[src/rtl/sdpb_tap_sequencer_if.sv]
// sdpb_tap_sequencer_if: sample input, RAM port pair and tap output of the tap sequencer.
// Latency: none, wires only.
// Backpressure: s_valid/s_ready on the sample side; the tap stream is not backpressured.
//
// Signals
//   s_valid/s_ready/s_data   sample handshake into the controller
//   ram_ada/ram_din/ram_cea  RAM write port (driven by the controller)
//   ram_adb/ram_ceb/ram_oce  RAM read port (driven by the controller)
//   ram_dout                 RAM read data (driven by the RAM)
//   tap_*                    tap stream towards the MAC
//   busy                     controller is not idle
//
// Modports
//   master : the controller (sdpb_tap_sequencer)
//   slave  : the surrounding logic (sample source, RAM, MAC)

interface sdpb_tap_sequencer_if #(
   parameter int ADDR_W = 8,
   parameter int DATA_W = 18
);

   // sample input
   logic              s_valid;
   logic              s_ready;
   logic [DATA_W-1:0] s_data;

   // RAM write port
   logic [ADDR_W-1:0] ram_ada;
   logic [DATA_W-1:0] ram_din;
   logic              ram_cea;

   // RAM read port
   logic [ADDR_W-1:0] ram_adb;
   logic              ram_ceb;
   logic              ram_oce;
   logic [DATA_W-1:0] ram_dout;

   // tap stream
   logic              tap_valid;
   logic [DATA_W-1:0] tap_data;
   logic [ADDR_W-1:0] tap_idx;
   logic              tap_first;
   logic              tap_last;

   // status
   logic              busy;

   modport master (
      input  s_valid, s_data, ram_dout,
      output s_ready,
      output ram_ada, ram_din, ram_cea,
      output ram_adb, ram_ceb, ram_oce,
      output tap_valid, tap_data, tap_idx, tap_first, tap_last,
      output busy
   );

   modport slave (
      output s_valid, s_data, ram_dout,
      input  s_ready,
      input  ram_ada, ram_din, ram_cea,
      input  ram_adb, ram_ceb, ram_oce,
      input  tap_valid, tap_data, tap_idx, tap_first, tap_last,
      input  busy
   );

endinterface : sdpb_tap_sequencer_if

[src/rtl/sdpb_tap_sequencer.sv]
// sdpb_tap_sequencer: ring-buffer delay line controller for one simple-dual-port RAM; writes
// Latency: each sample then reads NTAPS taps newest-first. Accept cycle -> tap 0 valid 3 cycles later.
// Backpressure: s_ready only in IDLE, so one sample per NTAPS+3 cycles; tap stream has no backpressure.
//
// Ports
//   clk    single clock for the controller and both RAM ports
//   reset  synchronous, active-high; restarts the zero-fill and drops in-flight taps
//   bus    sdpb_tap_sequencer_if.master: sample handshake, RAM ports, tap stream, busy
//
// Sequence per sample: IDLE (accept) -> WRITE (1) -> READ (NTAPS) -> DRAIN (1) -> IDLE.
// After reset the whole ring is written with zeros (CLEAR) so taps older than the
// number of samples written read as 0.

module sdpb_tap_sequencer #(
   parameter int ADDR_W = 8,
   parameter int DATA_W = 18,
   parameter int NTAPS  = 16
) (
   input  logic                  clk,
   input  logic                  reset,
   sdpb_tap_sequencer_if.master  bus
);

   localparam int DEPTH = 2 ** ADDR_W;

   generate
      if (NTAPS < 1 || NTAPS > DEPTH) begin : g_bad_ntaps
         $error("sdpb_tap_sequencer: NTAPS must lie in 1..2**ADDR_W");
      end
   endgenerate

   // Terminal counts. k and clr_cnt carry one extra bit so a full-depth count fits.
   localparam logic [ADDR_W:0]   CLR_LAST = (ADDR_W+1)'(DEPTH - 1);
   localparam logic [ADDR_W:0]   K_LAST   = (ADDR_W+1)'(NTAPS - 1);
   localparam logic [ADDR_W:0]   CNT_ONE  = (ADDR_W+1)'(1);
   localparam logic [ADDR_W-1:0] PTR_ONE  = ADDR_W'(1);
   localparam logic [ADDR_W-1:0] IDX_LAST = ADDR_W'(NTAPS - 1);

   typedef enum logic [2:0] {
      ST_CLEAR,
      ST_IDLE,
      ST_WRITE,
      ST_READ,
      ST_DRAIN
   } state_t;

   // Registered tap-side state, one bundle per returning read.
   typedef struct packed {
      logic              vld;
      logic [ADDR_W-1:0] idx;
   } tap_t;

   state_t            state_q;
   state_t            state_d;

   logic [ADDR_W:0]   clr_cnt_q;   // zero-fill address counter
   logic [ADDR_W-1:0] wr_ptr_q;    // ring slot the next sample goes to
   logic [ADDR_W-1:0] base_q;      // slot of the sample currently being processed
   logic [DATA_W-1:0] smp_q;       // sample held between accept and WRITE
   logic [ADDR_W:0]   k_q;         // tap counter during READ
   tap_t              tap_q;

   // Combinational decode of the registered state.
   logic              s_ready_c;
   logic              cea_c;
   logic [ADDR_W-1:0] ada_c;
   logic [DATA_W-1:0] din_c;
   logic              ceb_c;
   logic [ADDR_W-1:0] adb_c;
   logic              busy_c;

   // ------------------------------------------------------------------
   // State and datapath registers
   // ------------------------------------------------------------------
   always_ff @(posedge clk) begin
      if (reset) begin
         state_q   <= ST_CLEAR;
         clr_cnt_q <= '0;
         wr_ptr_q  <= '0;
         base_q    <= '0;
         smp_q     <= '0;
         k_q       <= '0;
         tap_q     <= '0;
      end else begin
         state_q <= state_d;

         // The RAM returns data one cycle after a read-enable cycle, so the tap
         // qualifiers are simply the READ decode and k delayed by one cycle.
         tap_q.vld <= (state_q == ST_READ);
         tap_q.idx <= k_q[ADDR_W-1:0];

         case (state_q)
            ST_CLEAR: begin
               clr_cnt_q <= clr_cnt_q + CNT_ONE;
            end
            ST_IDLE: begin
               if (bus.s_valid) begin
                  smp_q  <= bus.s_data;
                  base_q <= wr_ptr_q;
               end
            end
            ST_WRITE: begin
               k_q <= '0;
            end
            ST_READ: begin
               k_q <= k_q + CNT_ONE;
            end
            ST_DRAIN: begin
               // The pointer only advances once all taps of this sample are read,
               // so base_q and wr_ptr_q agree again by the next accept.
               wr_ptr_q <= wr_ptr_q + PTR_ONE;
            end
            default: begin
            end
         endcase
      end
   end

   // ------------------------------------------------------------------
   // Next state and RAM/handshake decode
   // ------------------------------------------------------------------
   always_comb begin
      state_d   = state_q;
      s_ready_c = 1'b0;
      cea_c     = 1'b0;
      ada_c     = '0;
      din_c     = '0;
      ceb_c     = 1'b0;
      adb_c     = '0;
      busy_c    = 1'b1;

      case (state_q)
         ST_CLEAR: begin
            cea_c = 1'b1;
            ada_c = clr_cnt_q[ADDR_W-1:0];
            if (clr_cnt_q == CLR_LAST) begin
               state_d = ST_IDLE;
            end
         end

         ST_IDLE: begin
            busy_c    = 1'b0;
            s_ready_c = 1'b1;
            if (bus.s_valid) begin
               state_d = ST_WRITE;
            end
         end

         ST_WRITE: begin
            // Written one edge before the first read, so tap 0 is the new sample
            // without relying on RAM read-during-write behaviour.
            cea_c   = 1'b1;
            ada_c   = base_q;
            din_c   = smp_q;
            state_d = ST_READ;
         end

         ST_READ: begin
            // Walk backwards from the newest slot; the subtraction wraps around the ring.
            ceb_c = 1'b1;
            adb_c = base_q - k_q[ADDR_W-1:0];
            if (k_q == K_LAST) begin
               state_d = ST_DRAIN;
            end
         end

         ST_DRAIN: begin
            // Idle RAM cycle while the last tap comes back.
            state_d = ST_IDLE;
         end

         default: begin
            state_d = ST_CLEAR;
         end
      endcase
   end

   // ------------------------------------------------------------------
   // Outputs
   // ------------------------------------------------------------------
   assign bus.s_ready   = s_ready_c;
   assign bus.busy      = busy_c;

   assign bus.ram_cea   = cea_c;
   assign bus.ram_ada   = ada_c;
   assign bus.ram_din   = din_c;
   assign bus.ram_ceb   = ceb_c;
   assign bus.ram_adb   = adb_c;
   assign bus.ram_oce   = 1'b1;   // RAM runs in bypass read mode

   assign bus.tap_valid = tap_q.vld;
   assign bus.tap_idx   = tap_q.idx;
   assign bus.tap_data  = bus.ram_dout;
   assign bus.tap_first = tap_q.vld && (tap_q.idx == '0);
   assign bus.tap_last  = tap_q.vld && (tap_q.idx == IDX_LAST);

endmodule : sdpb_tap_sequencer

[src/flat_wrapper.sv]
// flat-port wrapper written by rule: the top's interface ports become plain ports
module sdpb_tap_sequencer_flat 
#(
   parameter int ADDR_W = 8,
   parameter int DATA_W = 18,
   parameter int NTAPS  = 16
)
  (clk, reset, bus_s_valid, bus_s_data, bus_ram_dout, bus_s_ready, bus_ram_ada, bus_ram_din, bus_ram_cea, bus_ram_adb, bus_ram_ceb, bus_ram_oce, bus_tap_valid, bus_tap_data, bus_tap_idx, bus_tap_first, bus_tap_last, bus_busy);
  sdpb_tap_sequencer_if #(.ADDR_W(ADDR_W), .DATA_W(DATA_W)) bus_i ();
  input  logic clk;
  input  logic reset;
  input wire logic [$bits(bus_i.s_valid)-1:0] bus_s_valid;
  input wire logic [$bits(bus_i.s_data)-1:0] bus_s_data;
  input wire logic [$bits(bus_i.ram_dout)-1:0] bus_ram_dout;
  output wire logic [$bits(bus_i.s_ready)-1:0] bus_s_ready;
  output wire logic [$bits(bus_i.ram_ada)-1:0] bus_ram_ada;
  output wire logic [$bits(bus_i.ram_din)-1:0] bus_ram_din;
  output wire logic [$bits(bus_i.ram_cea)-1:0] bus_ram_cea;
  output wire logic [$bits(bus_i.ram_adb)-1:0] bus_ram_adb;
  output wire logic [$bits(bus_i.ram_ceb)-1:0] bus_ram_ceb;
  output wire logic [$bits(bus_i.ram_oce)-1:0] bus_ram_oce;
  output wire logic [$bits(bus_i.tap_valid)-1:0] bus_tap_valid;
  output wire logic [$bits(bus_i.tap_data)-1:0] bus_tap_data;
  output wire logic [$bits(bus_i.tap_idx)-1:0] bus_tap_idx;
  output wire logic [$bits(bus_i.tap_first)-1:0] bus_tap_first;
  output wire logic [$bits(bus_i.tap_last)-1:0] bus_tap_last;
  output wire logic [$bits(bus_i.busy)-1:0] bus_busy;
  assign bus_i.s_valid = bus_s_valid;
  assign bus_i.s_data = bus_s_data;
  assign bus_i.ram_dout = bus_ram_dout;
  assign bus_s_ready = bus_i.s_ready;
  assign bus_ram_ada = bus_i.ram_ada;
  assign bus_ram_din = bus_i.ram_din;
  assign bus_ram_cea = bus_i.ram_cea;
  assign bus_ram_adb = bus_i.ram_adb;
  assign bus_ram_ceb = bus_i.ram_ceb;
  assign bus_ram_oce = bus_i.ram_oce;
  assign bus_tap_valid = bus_i.tap_valid;
  assign bus_tap_data = bus_i.tap_data;
  assign bus_tap_idx = bus_i.tap_idx;
  assign bus_tap_first = bus_i.tap_first;
  assign bus_tap_last = bus_i.tap_last;
  assign bus_busy = bus_i.busy;
  sdpb_tap_sequencer #(.ADDR_W(ADDR_W), .DATA_W(DATA_W), .NTAPS(NTAPS)) u_core (.clk(clk), .reset(reset), .bus(bus_i));
endmodule
[config.mk]
export PLATFORM = ihp-sg13g2
export DESIGN_NAME = sdpb_tap_sequencer_flat
export DESIGN_NICKNAME = d
export VERILOG_FILES = /design/src/rtl/sdpb_tap_sequencer_if.sv /design/src/rtl/sdpb_tap_sequencer.sv /design/src/flat_wrapper.sv
export SDC_FILE = /design/constraint.sdc
export NUM_CORES = 1
export LEC_CHECK = 0
export ABC_CLOCK_PERIOD_IN_PS = 1900
export BUFFER_PORTS_ARGS = -buffer_cell sg13g2_buf_4
export CAP_MARGIN = 20
export CORE_ASPECT_RATIO = 0.8
export CORE_MARGIN = 18
export CORE_UTILIZATION = 39
export CTS_CLUSTER_DIAMETER = 40
export DETAILED_ROUTE_END_ITERATION = 6
export PLACE_DENSITY = 0.58
export SYNTH_ARGS = -nofsm -noshare
export SYNTH_HDL_FRONTEND = slang
export SYNTH_SLANG_ARGS = --single-unit
[constraint.sdc]
create_clock -name clk -period 1.9 [get_ports clk]
set_clock_uncertainty 0.15 [all_clocks]
set_input_delay 0.19 -clock clk [delete_from_list [all_inputs] [get_ports clk]]
set_output_delay 0.19 -clock clk [all_outputs]
set_load 0.005 [all_outputs]
Yosys cells after proc, flatten, opt, wreduce, memory -nomap -nowiden --
Index checks and enable logic that the tools add are counted.
Operators by class: multiplexer cells 12, $add $sub $neg 4, equal/unequal tests 10, reduce and logical (&&, ||, !) cells 8
Operators by type and width (count):
- adder 9 x 1 -> 9 bit (second input constant) | 2
- two-way mux 18 bit | 1
- case mux 9 bit (2 select lines) | 1
- case mux 8 bit (2 select lines) | 1
- case mux 3 bit (5 select lines) | 1
- == test 9 x 4 -> 1 bit (second input constant) | 1
- == test 9 x 8 -> 1 bit (second input constant) | 1
- two-way mux 3 bit | 3
- adder 8 x 1 -> 8 bit (second input constant) | 1
- == test 8 x 4 -> 1 bit (second input constant) | 1
- zero test 8 bit | 1
- two-way mux 8 bit | 1
- subtractor 8 bit | 1
- == test 3 x 2 -> 1 bit (second input constant) | 2
- two-way mux 1 bit | 4
- != test 2 bit (second input constant) | 2
- == test 3 x 1 -> 1 bit (second input constant) | 1
- == test 3 bit (second input constant) | 1
- zero test 3 bit | 1
- AND reduction 3 bit | 1
- logical AND 1 bit | 2
- != test 2 x 1 -> 1 bit (second input constant) | 1
- AND reduction 2 bit | 1
- nonzero test 2 bit | 1
- OR reduction 2 bit | 1
Word-level totals: logic and storage cells 42, input bits 39, output and inout port bits 68, register bits 64

Depth between registers and ports, before layout --
Gate-level depths: netlist of run 1.
depth after elaboration 3, mapped depth 8

Worst setup path before layout of run 1 --
Ideal clock, no wire load.
path kind flip-flop to output port, start point register u_core.base_q[1], end point output port bus_ram_adb[7], buffers on the path 0, slack 463 ps, data required time 1560 ps, stages on the path, launching flop included 7, data arrival time 1097 ps, cell sequence dfrbpq_1 -> nand2b_2 -> a221oi_1 -> o21ai_1 -> a221oi_1 -> nor4_1 -> mux2_1
On the way: longest elaborated chain between the ends 2
Ends and longest elaborated chain:
- start, declared | line sdpb_tap_sequencer.sv:58 | logic [ADDR_W-1:0] base_q;
- start signal, assigned | line sdpb_tap_sequencer.sv:99 | base_q <= wr_ptr_q;
- subtractor 8 bit | line sdpb_tap_sequencer.sv:161 | adb_c = base_q - k_q[ADDR_W-1:0];
- two-way mux 8 bit | line sdpb_tap_sequencer.sv:132 | case (state_q)
- end, declared | line flat_wrapper.sv:19 | output wire logic [$bits(bus_i.ram_adb)-1:0] bus_ram_adb;
Every way passes these cells.

Worst setup path after layout of run 1 --
start point register u_core.base_q[1], end point output port bus_ram_adb[5]
Same word-level chain as after synthesis.

==> results.sh, run 1 <==
export IMPL_outcome="complete, but fails checks"
export IMPL_violations="fanout limit, setup timing"
export IMPL_power_frac_clock_pct=47.1
export IMPL_synth_most_common_cell="nand2_1"
export IMPL_worstHoldPathCells=4
export IMPL_cp_num_cells=10
export IMPL_path_max_fanout=6
export IMPL_drv_fanout=1
export IMPL_coreArea_um2=16400
export IMPL_ys_flop_type="dfrbpq_1"
export IMPL_yosysSeqAreaShare_pct=47.6
export IMPL_p_sw_share_pct=14.1
export IMPL_yosys_register_bits=64
export IMPL_clk_latency_ns=0.30
export IMPL_powerDensity_nw_per_um2=399
export IMPL_required_ns=1.56
export IMPL_power_switching_mw=0.514
export IMPL_combPwrFrac_pct=2.6
export IMPL_syn_cell_area_um2=6580
export IMPL_seqPwrFrac_pct=50.2
export IMPL_r2r_cells=7
export IMPL_path_buf_inv=4
export IMPL_grt_max_degree=17
export IMPL_slew_violations=0
export IMPL_cts_buffers_inserted=17
export IMPL_arrival_ns=1.60
export IMPL_yosys_cell_types_count=31
export IMPL_wirelength_um=13300
export IMPL_critPathLaunchType="flip-flop"
export IMPL_cp_end_kind="primary output"
export IMPL_drive_gt1_share_pct=17.8
export IMPL_die_w_um=181
export IMPL_grt_pass1_vias=3241
export IMPL_ios=107
export IMPL_clock_root_buffer="buf_8"
export IMPL_syn_to_final_growth_pct=39.3
export IMPL_r2r_end="u_core.smp_q[13]"
export IMPL_critPathMaxStageDelay_ns=0.21
export IMPL_drc=0
export IMPL_yosys_warnings=1
export IMPL_cts_tree="built"
export IMPL_holdPathEnd="u_core.state_q[1]"
export IMPL_dp_cells=561
export IMPL_fin_crit_sh_pct=102
export IMPL_crit_slowest_cell="a221oi_1"
export IMPL_cts_clk_slew_worst_paths_ns=0.03
export IMPL_p_leak_nw=516
export IMPL_overflow=0
export IMPL_setup_viol=2
export IMPL_ant_nets=0
export IMPL_n_antenna_cell=0
export IMPL_relSlewSlack_pct=87.8
export IMPL_setup_slack_ns=-0.0404
export IMPL_path_class="flip-flop to primary output"
export IMPL_vdd_drop_max_uv=15300
export IMPL_h_tree_depth=4
export IMPL_min_from="bus_s_valid"
export IMPL_crit_family="buffers and inverters"
export IMPL_first_pass_iters=4
export IMPL_crit_chain="nand2b_2, a221oi_1, buf_2, o21ai_1, buf_2, buf_1, a221oi_1, nor3_2, nand4_1, buf_4"
export IMPL_fp_row_count=30
export IMPL_vias=3229
export IMPL_first_iter_violations=131
export IMPL_internal_power_mw=3.14
export IMPL_finalHoldViolCount=0
export IMPL_avgViaCountPerCell=5.28
export IMPL_synth_top_area_cell="dfrbpq_1"
export IMPL_fin_cells=612
export IMPL_reg2reg_from="u_core.state_q[0]"
export IMPL_power_mw=3.66
export IMPL_hpwl_um=10000
export IMPL_yosys_area_top_type_share_pct=47.6
export IMPL_hp_class="input port to flip-flop"
export IMPL_numPortBuffers=69
export IMPL_post_dp_cell_area_um2=7930
export IMPL_grt_pass1_wl_um=21000
export IMPL_grt_use_total_pct=6.61
export IMPL_post_drt_wl_per_cell_um=21.7
export IMPL_timing_setup_tns_ns=-0.0541
export IMPL_nWellTaps=0
export IMPL_min_period_ns=1.94
export IMPL_gp_congestion=0.511
export IMPL_worstMarginPinSlew_ns=0.305
export IMPL_finalInstanceArea_um2=9170
export IMPL_max_cap_violations=0
export IMPL_rsz0062_at_grt="true"
export IMPL_die_h_um=152
export IMPL_syn_avg_cell_area_um2=14.9
export IMPL_netlist_instances=442
export IMPL_whs_ns=0.0334
export IMPL_clock_path_buffers=2
export IMPL_fin_nets=653
export IMPL_cts_sinks=64
export IMPL_r2r_slack_ns=0.18
export IMPL_start_util_pct=40.1
export IMPL_dieArea_um2=27600
export IMPL_fmax_mhz=515
export IMPL_yosys_top_cells_count="75 x nand2_1, 64 x dfrbpq_1, 54 x nor2_1"
export IMPL_synthTopCellsByArea="dfrbpq_1 48%, nand2_1 8.3%, nor2_1 6.0%"
export IMPL_antenna_found_initial=0
export IMPL_n_fill_cell=899
==> cells by family after synthesis <==
group	share of synthesized area, %
compound gates	9.39
xor+xnor	5.95
buf+inv	6.48
flops	47.6
mux	1.96
other cells	0.110
simple gates	28.5
==> metrics by stage <==
step           setup slack (ns)  util, %
6_report                -0.0404     55.8
5_1_grt                  -0.156     55.8
4_1_cts                  0.0146     55.4
3_5_place_dp              0.158     48.3
3_3_place_gp              0.235     48.3
2_1_floorplan             0.463        -
==> how the worst max path moves through the flow <==
stage	slack, ns	end	start
final	-0.04	bus_ram_adb[5]	u_core.base_q[1]
after global routing	-0.16	bus_ram_adb[5]	u_core.base_q[1]
after CTS	0.01	bus_ram_adb[7]	u_core.base_q[0]
after detailed placement	0.16	bus_ram_adb[7]	u_core.base_q[1]
after floorplan	0.46	bus_ram_adb[7]	u_core.base_q[1]
after global placement	0.24	bus_ram_adb[6]	u_core.base_q[0]
==> layer usage <==
layer	share of wire (%)	wire length [µm]	vias to the layer above	GRT usage [%]
Metal3	46	6080	72	11.0
Metal2	51	6830	1389	15.9
Metal5	0.14	19	-	0
Metal4	2.7	361	2	0.162
Metal1	-	-	1766	-
==> sequential cells by signal (all words and copies together) (netlist names) <==
name                  cells
u_core.smp_q             18
u_core.clr_cnt_q          9
u_core.k_q                9
u_core.base_q             8
u_core.bus.tap_idx        8
u_core.wr_ptr_q           8
u_core.state_q            3
u_core.bus.tap_valid      1
==> power by group through the flow <==
stage	clock (mW)	combinational [mW]	sequential, mW
6_report	1.72	0.0957	1.84
5_1_grt	1.82	0.106	1.84
4_1_cts	1.76	0.0943	1.84
3_5_place_dp	0	0.0707	1.85
3_3_place_gp	0	0.0705	1.85
2_1_floorplan	0	0.0426	1.85
==> cell type report <==
| cell class | count | area (µm²) | share of cell area (%) |
|---|---|---|---|
| Tie cell | 65 | 472 | 5.14 |
| Inverter | 8 | 43.5 | 0.475 |
| Multi-Input combinational cell | 321 | 3060 | 33.3 |
| Timing Repair Buffer | 137 | 1710 | 18.6 |
| Clock buffer | 17 | 749 | 8.17 |
| Sequential cell | 64 | 3140 | 34.3 |
==> placed cells by master, fill, tap and decap left out, types with 12 or more instances in the layout <==
cell type and instances:
nand2_1 74, tiehi 65, dfrbpq_1 60, dlygate4sd3_1 19, xor2_1 15, nor2_1 52, buf_16 16, buf_1 43
nand2b_1 13, nor3_1 12, a21oi_1 39, nor2b_1 15, buf_4 69, and2_1 21, xnor2_1 12
==> what timing repair did <==
| item | CTS | global route |
|---|---|---|
| gates resized for setup | 7 | 7 |
| pin swaps | 5 | 10 |
| setup endpoints to repair | 12 | 8 |
| gates cloned | 0 | 0 |
| hold buffers | 19 | 0 |
| setup buffers | 10 | 5 |
| hold endpoints to repair | 18 | 0 |
==> worst reg2reg max path: cells and delay by family (launching register included) <==
| kind | cells | stage delay [ns] |
|---|---|---|
| compound gates | 1 | 0.06 |
| buf+inv | 3 | 0.71 |
| flops | 1 | 0.23 |
| simple gates | 3 | 0.45 |
Power figures use the tool's default switching activity.
==> run 2: changes to the inputs <==
--- a/config.mk
+++ b/config.mk
@@ -11,6 +11,7 @@
 export CORE_ASPECT_RATIO = 0.8
 export CORE_MARGIN = 18
 export CORE_UTILIZATION = 39
+export CTS_BUF_LIST = sg13g2_buf_8
 export CTS_CLUSTER_DIAMETER = 40
 export DETAILED_ROUTE_END_ITERATION = 6
 export PLACE_DENSITY = 0.58
==> run 2 against run 1 <==
The flow finishes with violations (fanout limit); via count down 2.1%; critical path depth down 1; clock power down 41%; largest cell class unchanged.
==> results.sh, run 2 (same netlist as run 1, synthesis figures left out) <==
export IMPL_reg2reg_from="u_core.state_q[0]"
export IMPL_die_h_um=152
export IMPL_clock_path_buffers=2
export IMPL_drc=0
export IMPL_cts_tree="built"
export IMPL_die_w_um=181
export IMPL_clk_latency_ns=0.22
export IMPL_h_tree_depth=4
export IMPL_final_cell_mix="75 x nand2_1, 70 x buf_4, 65 x tiehi, 61 x dfrbpq_1, 52 x nor2_1"
export IMPL_first_iter_violations=177
export IMPL_final_util_pct=53.4
export IMPL_path_max_fanout=6
export IMPL_cts_sinks=64
export IMPL_post_drt_wl_per_cell_um=21.2
export IMPL_grt_max_degree=17
export IMPL_worstMarginPinSlew_ns=0.311
export IMPL_syn_to_final_growth_pct=33.3
export IMPL_antenna_found_initial=0
export IMPL_path_buf_inv=3
export IMPL_fmax_mhz=537
export IMPL_place_ws_ns=0.158
export IMPL_cp_num_cells=9
export IMPL_powerDensity_nw_per_um2=335
export IMPL_relSlewSlack_pct=87.6
export IMPL_combPwrFrac_pct=3.2
export IMPL_drv_fanout=1
export IMPL_ant_nets=0
export IMPL_max_cap_violations=0
export IMPL_clock_root_buffer="buf_8"
export IMPL_r2r_slack_ns=0.17
export IMPL_hp_class="input port to flip-flop"
export IMPL_crit_slowest_cell="dfrbpq_2"
export IMPL_cts_buffers_inserted=17
export IMPL_slew_violations=0
export IMPL_min_period_ns=1.86
export IMPL_first_pass_iters=4
export IMPL_vdd_drop_max_uv=5550
export IMPL_path_class="flip-flop to primary output"
export IMPL_grt_use_total_pct=6.47
export IMPL_outcome="complete, but fails checks"
export IMPL_setup_viol=0
export IMPL_required_ns=1.56
export IMPL_dieArea_um2=27600
export IMPL_critPathLaunchType="flip-flop"
export IMPL_arrival_ns=1.52
export IMPL_grt_pass1_vias=3195
export IMPL_numPortBuffers=69
export IMPL_fp_row_count=30
export IMPL_seqPwrFrac_pct=62.5
export IMPL_grt_pass1_wl_um=20600
export IMPL_power_frac_clock_pct=34.3
export IMPL_fin_nets=650
export IMPL_dp_cells=561
export IMPL_rsz0062_at_grt="true"
export IMPL_p_sw_share_pct=13.8
export IMPL_internal_power_mw=2.53
export IMPL_cts_clk_slew_worst_paths_ns=0.03
export IMPL_largest_register="u_core.smp_q"
export IMPL_worstHoldPathCells=4
export IMPL_crit_family="compound AO/OA/AOI/OAI gates"
export IMPL_r2r_cells=7
export IMPL_holdPathEnd="u_core.state_q[1]"
export IMPL_crit_chain="nand2b_2, a221oi_1, buf_2, o21ai_1, buf_2, a221oi_1, nor4_2, mux2_1, buf_4"
export IMPL_avgViaCountPerCell=5.19
export IMPL_largest_reg_flops=18
export IMPL_hpwl_um=10000
export IMPL_setup_slack_ns=0.0362
export IMPL_n_antenna_cell=0
export IMPL_start_util_pct=40.1
export IMPL_power_switching_mw=0.407
export IMPL_drive_gt1_share_pct=17.2
export IMPL_wirelength_um=12900
export IMPL_overflow=0
export IMPL_final_common_cell="nand2_1"
export IMPL_gp_congestion=0.511
export IMPL_fin_crit_sh_pct=98.1
export IMPL_fin_cells=609
export IMPL_violations="fanout limit"
export IMPL_coreArea_um2=16400
export IMPL_finalHoldViolCount=0
export IMPL_cp_end_kind="primary output"
export IMPL_r2r_end="u_core.smp_q[13]"
export IMPL_min_from="bus_s_valid"
export IMPL_ios=107
export IMPL_p_leak_nw=529
export IMPL_whs_ns=0.102
export IMPL_nWellTaps=0
export IMPL_critPathMaxStageDelay_ns=0.21
export IMPL_vias=3162
export IMPL_largest_registers="u_core.smp_q x18, u_core.clr_cnt_q x9, u_core.k_q x9"
## run 2: worst max path at each step
stage                                start             end
final                     u_core.base_q[1]  bus_ram_adb[7]
after global routing      u_core.base_q[0]  bus_ram_adb[7]
after CTS                 u_core.base_q[1]  bus_ram_adb[7]
after detailed placement  u_core.base_q[1]  bus_ram_adb[7]
after global placement    u_core.base_q[0]  bus_ram_adb[6]
after floorplan           u_core.base_q[1]  bus_ram_adb[7]
## run 2: power by group through the flow
stage	Sequential, mW	Clock [mW]	Combinational (mW)
after floorplan	1.85	0	0.0426
after global placement	1.85	0	0.0705
after detailed placement	1.85	0	0.0707
after CTS	1.84	1.04	0.0944
after global routing	1.84	1.10	0.106
final	1.84	1.01	0.0956
## run 2: layout make-up
cell class | count | area [µm²]
Sequential cell | 64 | 3140
Tie cell | 65 | 472
Fill cell | 931 | 7660
Inverter | 8 | 43.5
Multi-Input combinational cell | 321 | 3040
Clock buffer | 17 | 401
Timing Repair Buffer | 134 | 1680
## run 2: through the flow
stage / TNS, ns / power [mW] / cell area, µm²
global placement: 0 / 1.92 / 7930
global route: -0.120 / 3.04 / 8770
detailed placement: 0 / 1.92 / 7930
finish: 0 / 2.94 / 8770
floorplan: 0 / 1.89 / 7050
CTS: 0 / 2.97 / 8680
## run 2: repair_timing
| action | in CTS | in global routing |
|---|---|---|
| endpoints found under the hold margin | 18 | 0 |
| endpoints found under the setup margin | 3 | 13 |
| hold buffers | 19 | 0 |
| setup buffers | 3 | 9 |
| gates resized for setup | 2 | 6 |
| pin swaps | 2 | 10 |
## run 2: worst register-to-register path: stages (launching register included)
cell           delay, ns
dfrbpq_1            0.23
buf_1               0.17
and2_1              0.17
nand2_1             0.24
buf_1               0.17
nand2_1             0.05
a21oi_1             0.06
dlygate4sd3_1       0.37
## run 2: layer usage
layer,up-vias,track usage (%),routed length [µm]
Metal1,1755,-,-
Metal2,1343,15.3,6650
Metal3,64,10.9,5970
Metal4,0,0.162,293
Metal5,-,0,0
==> run 3: changes to the inputs <==
--- a/config.mk
+++ b/config.mk
@@ -5,16 +5,15 @@
 export SDC_FILE = /design/constraint.sdc
 export NUM_CORES = 1
 export LEC_CHECK = 0
-export ABC_CLOCK_PERIOD_IN_PS = 1900
+export ABC_CLOCK_PERIOD_IN_PS = 1860
 export BUFFER_PORTS_ARGS = -buffer_cell sg13g2_buf_4
 export CAP_MARGIN = 20
 export CORE_ASPECT_RATIO = 0.8
 export CORE_MARGIN = 18
-export CORE_UTILIZATION = 39
+export CORE_UTILIZATION = 30
 export CTS_BUF_LIST = sg13g2_buf_8
 export CTS_CLUSTER_DIAMETER = 40
 export DETAILED_ROUTE_END_ITERATION = 6
-export PLACE_DENSITY = 0.58
 export SYNTH_ARGS = -nofsm -noshare
 export SYNTH_HDL_FRONTEND = slang
 export SYNTH_SLANG_ARGS = --single-unit
==> constraint.sdc (replaced) <==
create_clock -name clk -period 1.86 [get_ports clk]
set_clock_uncertainty 0.15 [all_clocks]
set_input_delay 0.186 -clock clk [delete_from_list [all_inputs] [get_ports clk]]
set_output_delay 0.186 -clock clk [all_outputs]
set_load 0.005 [all_outputs]
==> run 3 against run 2 <==
The flow still finishes with violations (fanout limit); die area is 23% higher; sequential cell count unchanged; cell count increased by 1.1%; via count rose by 3.9%; total power grew 2.3%; hold slack worse by 0.044 ns; sequential power grew 2%; combinational power grew 2.9%; first-iteration DRC count grew 2.3%; core utilization shrank 12 points; critical path depth is the same; largest cell class unchanged; highest routed layer is now Metal5.
==> results.sh, run 3 (same netlist as run 1, synthesis figures left out) <==
export IMPL_path_class="flip-flop to primary output"
export IMPL_post_drt_wl_per_cell_um=21.7
export IMPL_critPathMaxStageDelay_ns=0.22
export IMPL_die_w_um=202
export IMPL_relSlewSlack_pct=85.7
export IMPL_crit_slowest_cell="mux2_1"
export IMPL_grtUsagemetal3_pct=8.71
export IMPL_largest_reg_flops=18
export IMPL_required_ns=1.52
export IMPL_h_tree_depth=4
export IMPL_fin_nets=657
export IMPL_coreArea_um2=21200
export IMPL_path_max_fanout=6
export IMPL_ios=107
export IMPL_max_cap_violations=0
export IMPL_setup_viol=0
export IMPL_avgViaCountPerCell=5.33
export IMPL_syn_to_final_growth_pct=34.1
export IMPL_cts_sinks=64
export IMPL_drive_gt1_share_pct=16.7
export IMPL_grt_use_total_pct=5.34
export IMPL_timing_setup_tns_ns=0
export IMPL_n_fill_cell=1321
export IMPL_antenna_found_initial=0
export IMPL_first_iter_violations=181
export IMPL_critPathLaunchType="flip-flop"
export IMPL_cts_tree="built"
export IMPL_nWellTaps=0
export IMPL_n_antenna_cell=0
export IMPL_hp_class="input port to flip-flop"
export IMPL_finalHoldViolCount=0
export IMPL_largest_registers="u_core.smp_q x18, u_core.clr_cnt_q x9, u_core.k_q x9"
export IMPL_vdd_drop_max_uv=2940
export IMPL_min_period_ns=1.86
export IMPL_hpwl_um=10400
export IMPL_busiest_layer="Metal2"
export IMPL_vias=3286
export IMPL_worstMarginPinSlew_ns=0.357
export IMPL_violations="fanout limit"
export IMPL_rsz0062_at_grt="true"
export IMPL_crit_family="buffers and inverters"
export IMPL_crit_top_cell="a221oi_1"
export IMPL_use_metal2_pct=13.2
export IMPL_final_common_cell="nand2_1"
export IMPL_clock_root_buffer="buf_8"
export IMPL_clk_latency_ns=0.23
export IMPL_p_leak_nw=824
export IMPL_multi_input_area_um2=3040
export IMPL_ant_nets=0
export IMPL_drc=0
export IMPL_seqCellArea_um2=3140
export IMPL_outcome="complete, but fails checks"
export IMPL_wirelength_um=13300
export IMPL_overflow=0
export IMPL_largest_register="u_core.smp_q"
export IMPL_fp_row_count=34
export IMPL_final_cell_mix="74 x nand2_1, 68 x buf_4, 65 x tiehi, 60 x dfrbpq_1, 54 x nor2_1"
export IMPL_grt_pass1_wl_um=20800
export IMPL_numPortBuffers=69
export IMPL_drv_fanout=1
export IMPL_metal4_usage_pct=0
export IMPL_power_mw=3.01
export IMPL_slew_violations=0
export IMPL_setup_slack_ns=0.00408
export IMPL_first_pass_iters=4
export IMPL_fin_crit_sh_pct=99.8
export IMPL_cts_buffers_inserted=17
export IMPL_gp_congestion=0.540
export IMPL_grt_max_degree=17
export IMPL_arrival_ns=1.52
export IMPL_cp_end_kind="primary output"
export IMPL_place_ws_ns=0.123
export IMPL_clock_path_buffers=2
export IMPL_grt_pass1_vias=3354
export IMPL_path_buf_inv=3
export IMPL_cts_clk_slew_worst_paths_ns=0.03
export IMPL_start_util_pct=31.0
export IMPL_crit_chain="nand2b_2, a221oi_1, buf_2, o21ai_1, buf_4, a221oi_1, nor4_2, mux2_1, buf_8"
export IMPL_dieArea_um2=34000
export IMPL_powerDensity_nw_per_um2=341
export IMPL_die_h_um=169
export IMPL_fmax_mhz=539
==> run 3: worst reg2reg max path, stage by stage (launching register included) <==
cell,delay (ns)
dfrbpq_1,0.19
buf_1,0.14
nor3_1,0.31
and3_1,0.26
nand4_1,0.15
xor2_1,0.12
nor2_1,0.06
==> run 3: path summary, 6_finish.rpt <==
kind	start	endpoint	slack, ns	depth (start not counted)
min	reset	u_core.base_q[7]	0.06	3
max	u_core.base_q[0]	bus_ram_adb[7]	0.004	9
max reg2reg	u_core.state_q[0]	u_core.clr_cnt_q[5]	0.35	6
min reg2reg	u_core.smp_q[6]	u_core.smp_q[6]	0.14	2
==> run 3: layout make-up <==
cell class                 count  area share (%)
sequential                    64            35.6
multi-input combinational    321            34.4
timing repair buffer         141            19.6
tie                           65            5.34
clock buffer                  17            4.54
inverter                       8           0.493
==> run 3: per-stage QoR <==
| stage | instances | cell area, µm² | util [%] | hold WS, ns |
|---|---|---|---|---|
| 6_report | 616 | 8830 | 41.6 | 0.0577 |
| 5_1_grt | 616 | 8830 | 41.6 | 0.0783 |
| 4_1_cts | 604 | 8710 | 41.1 | 0.0520 |
| 3_5_place_dp | 565 | 7960 | 37.5 | 0.139 |
| 3_3_place_gp | 565 | 7960 | 37.5 | 0.135 |
| 2_1_floorplan | 506 | 7050 | - | 0.127 |
==> run 3: repair_timing <==
action	CTS	global route
pin swaps	2	5
hold buffers	18	0
setup endpoints to repair	3	4
hold endpoints to repair	18	0
setup buffers	4	12
gates resized for setup	4	6
==> run 3: power breakdown <==
part	switching [mW]	internal, mW	total (mW)
Clock	0.372	0.662	1.03
Sequential	0.00534	1.87	1.88
Combinational	0.0432	0.0551	0.0984
Total	0.420	2.59	3.01
==> run 3: layer usage <==
layer   wire (µm)  up-vias
Metal3       6040       83
Metal5          2        -
Metal1          -     1771
Metal2       6940     1430
Metal4        359        2
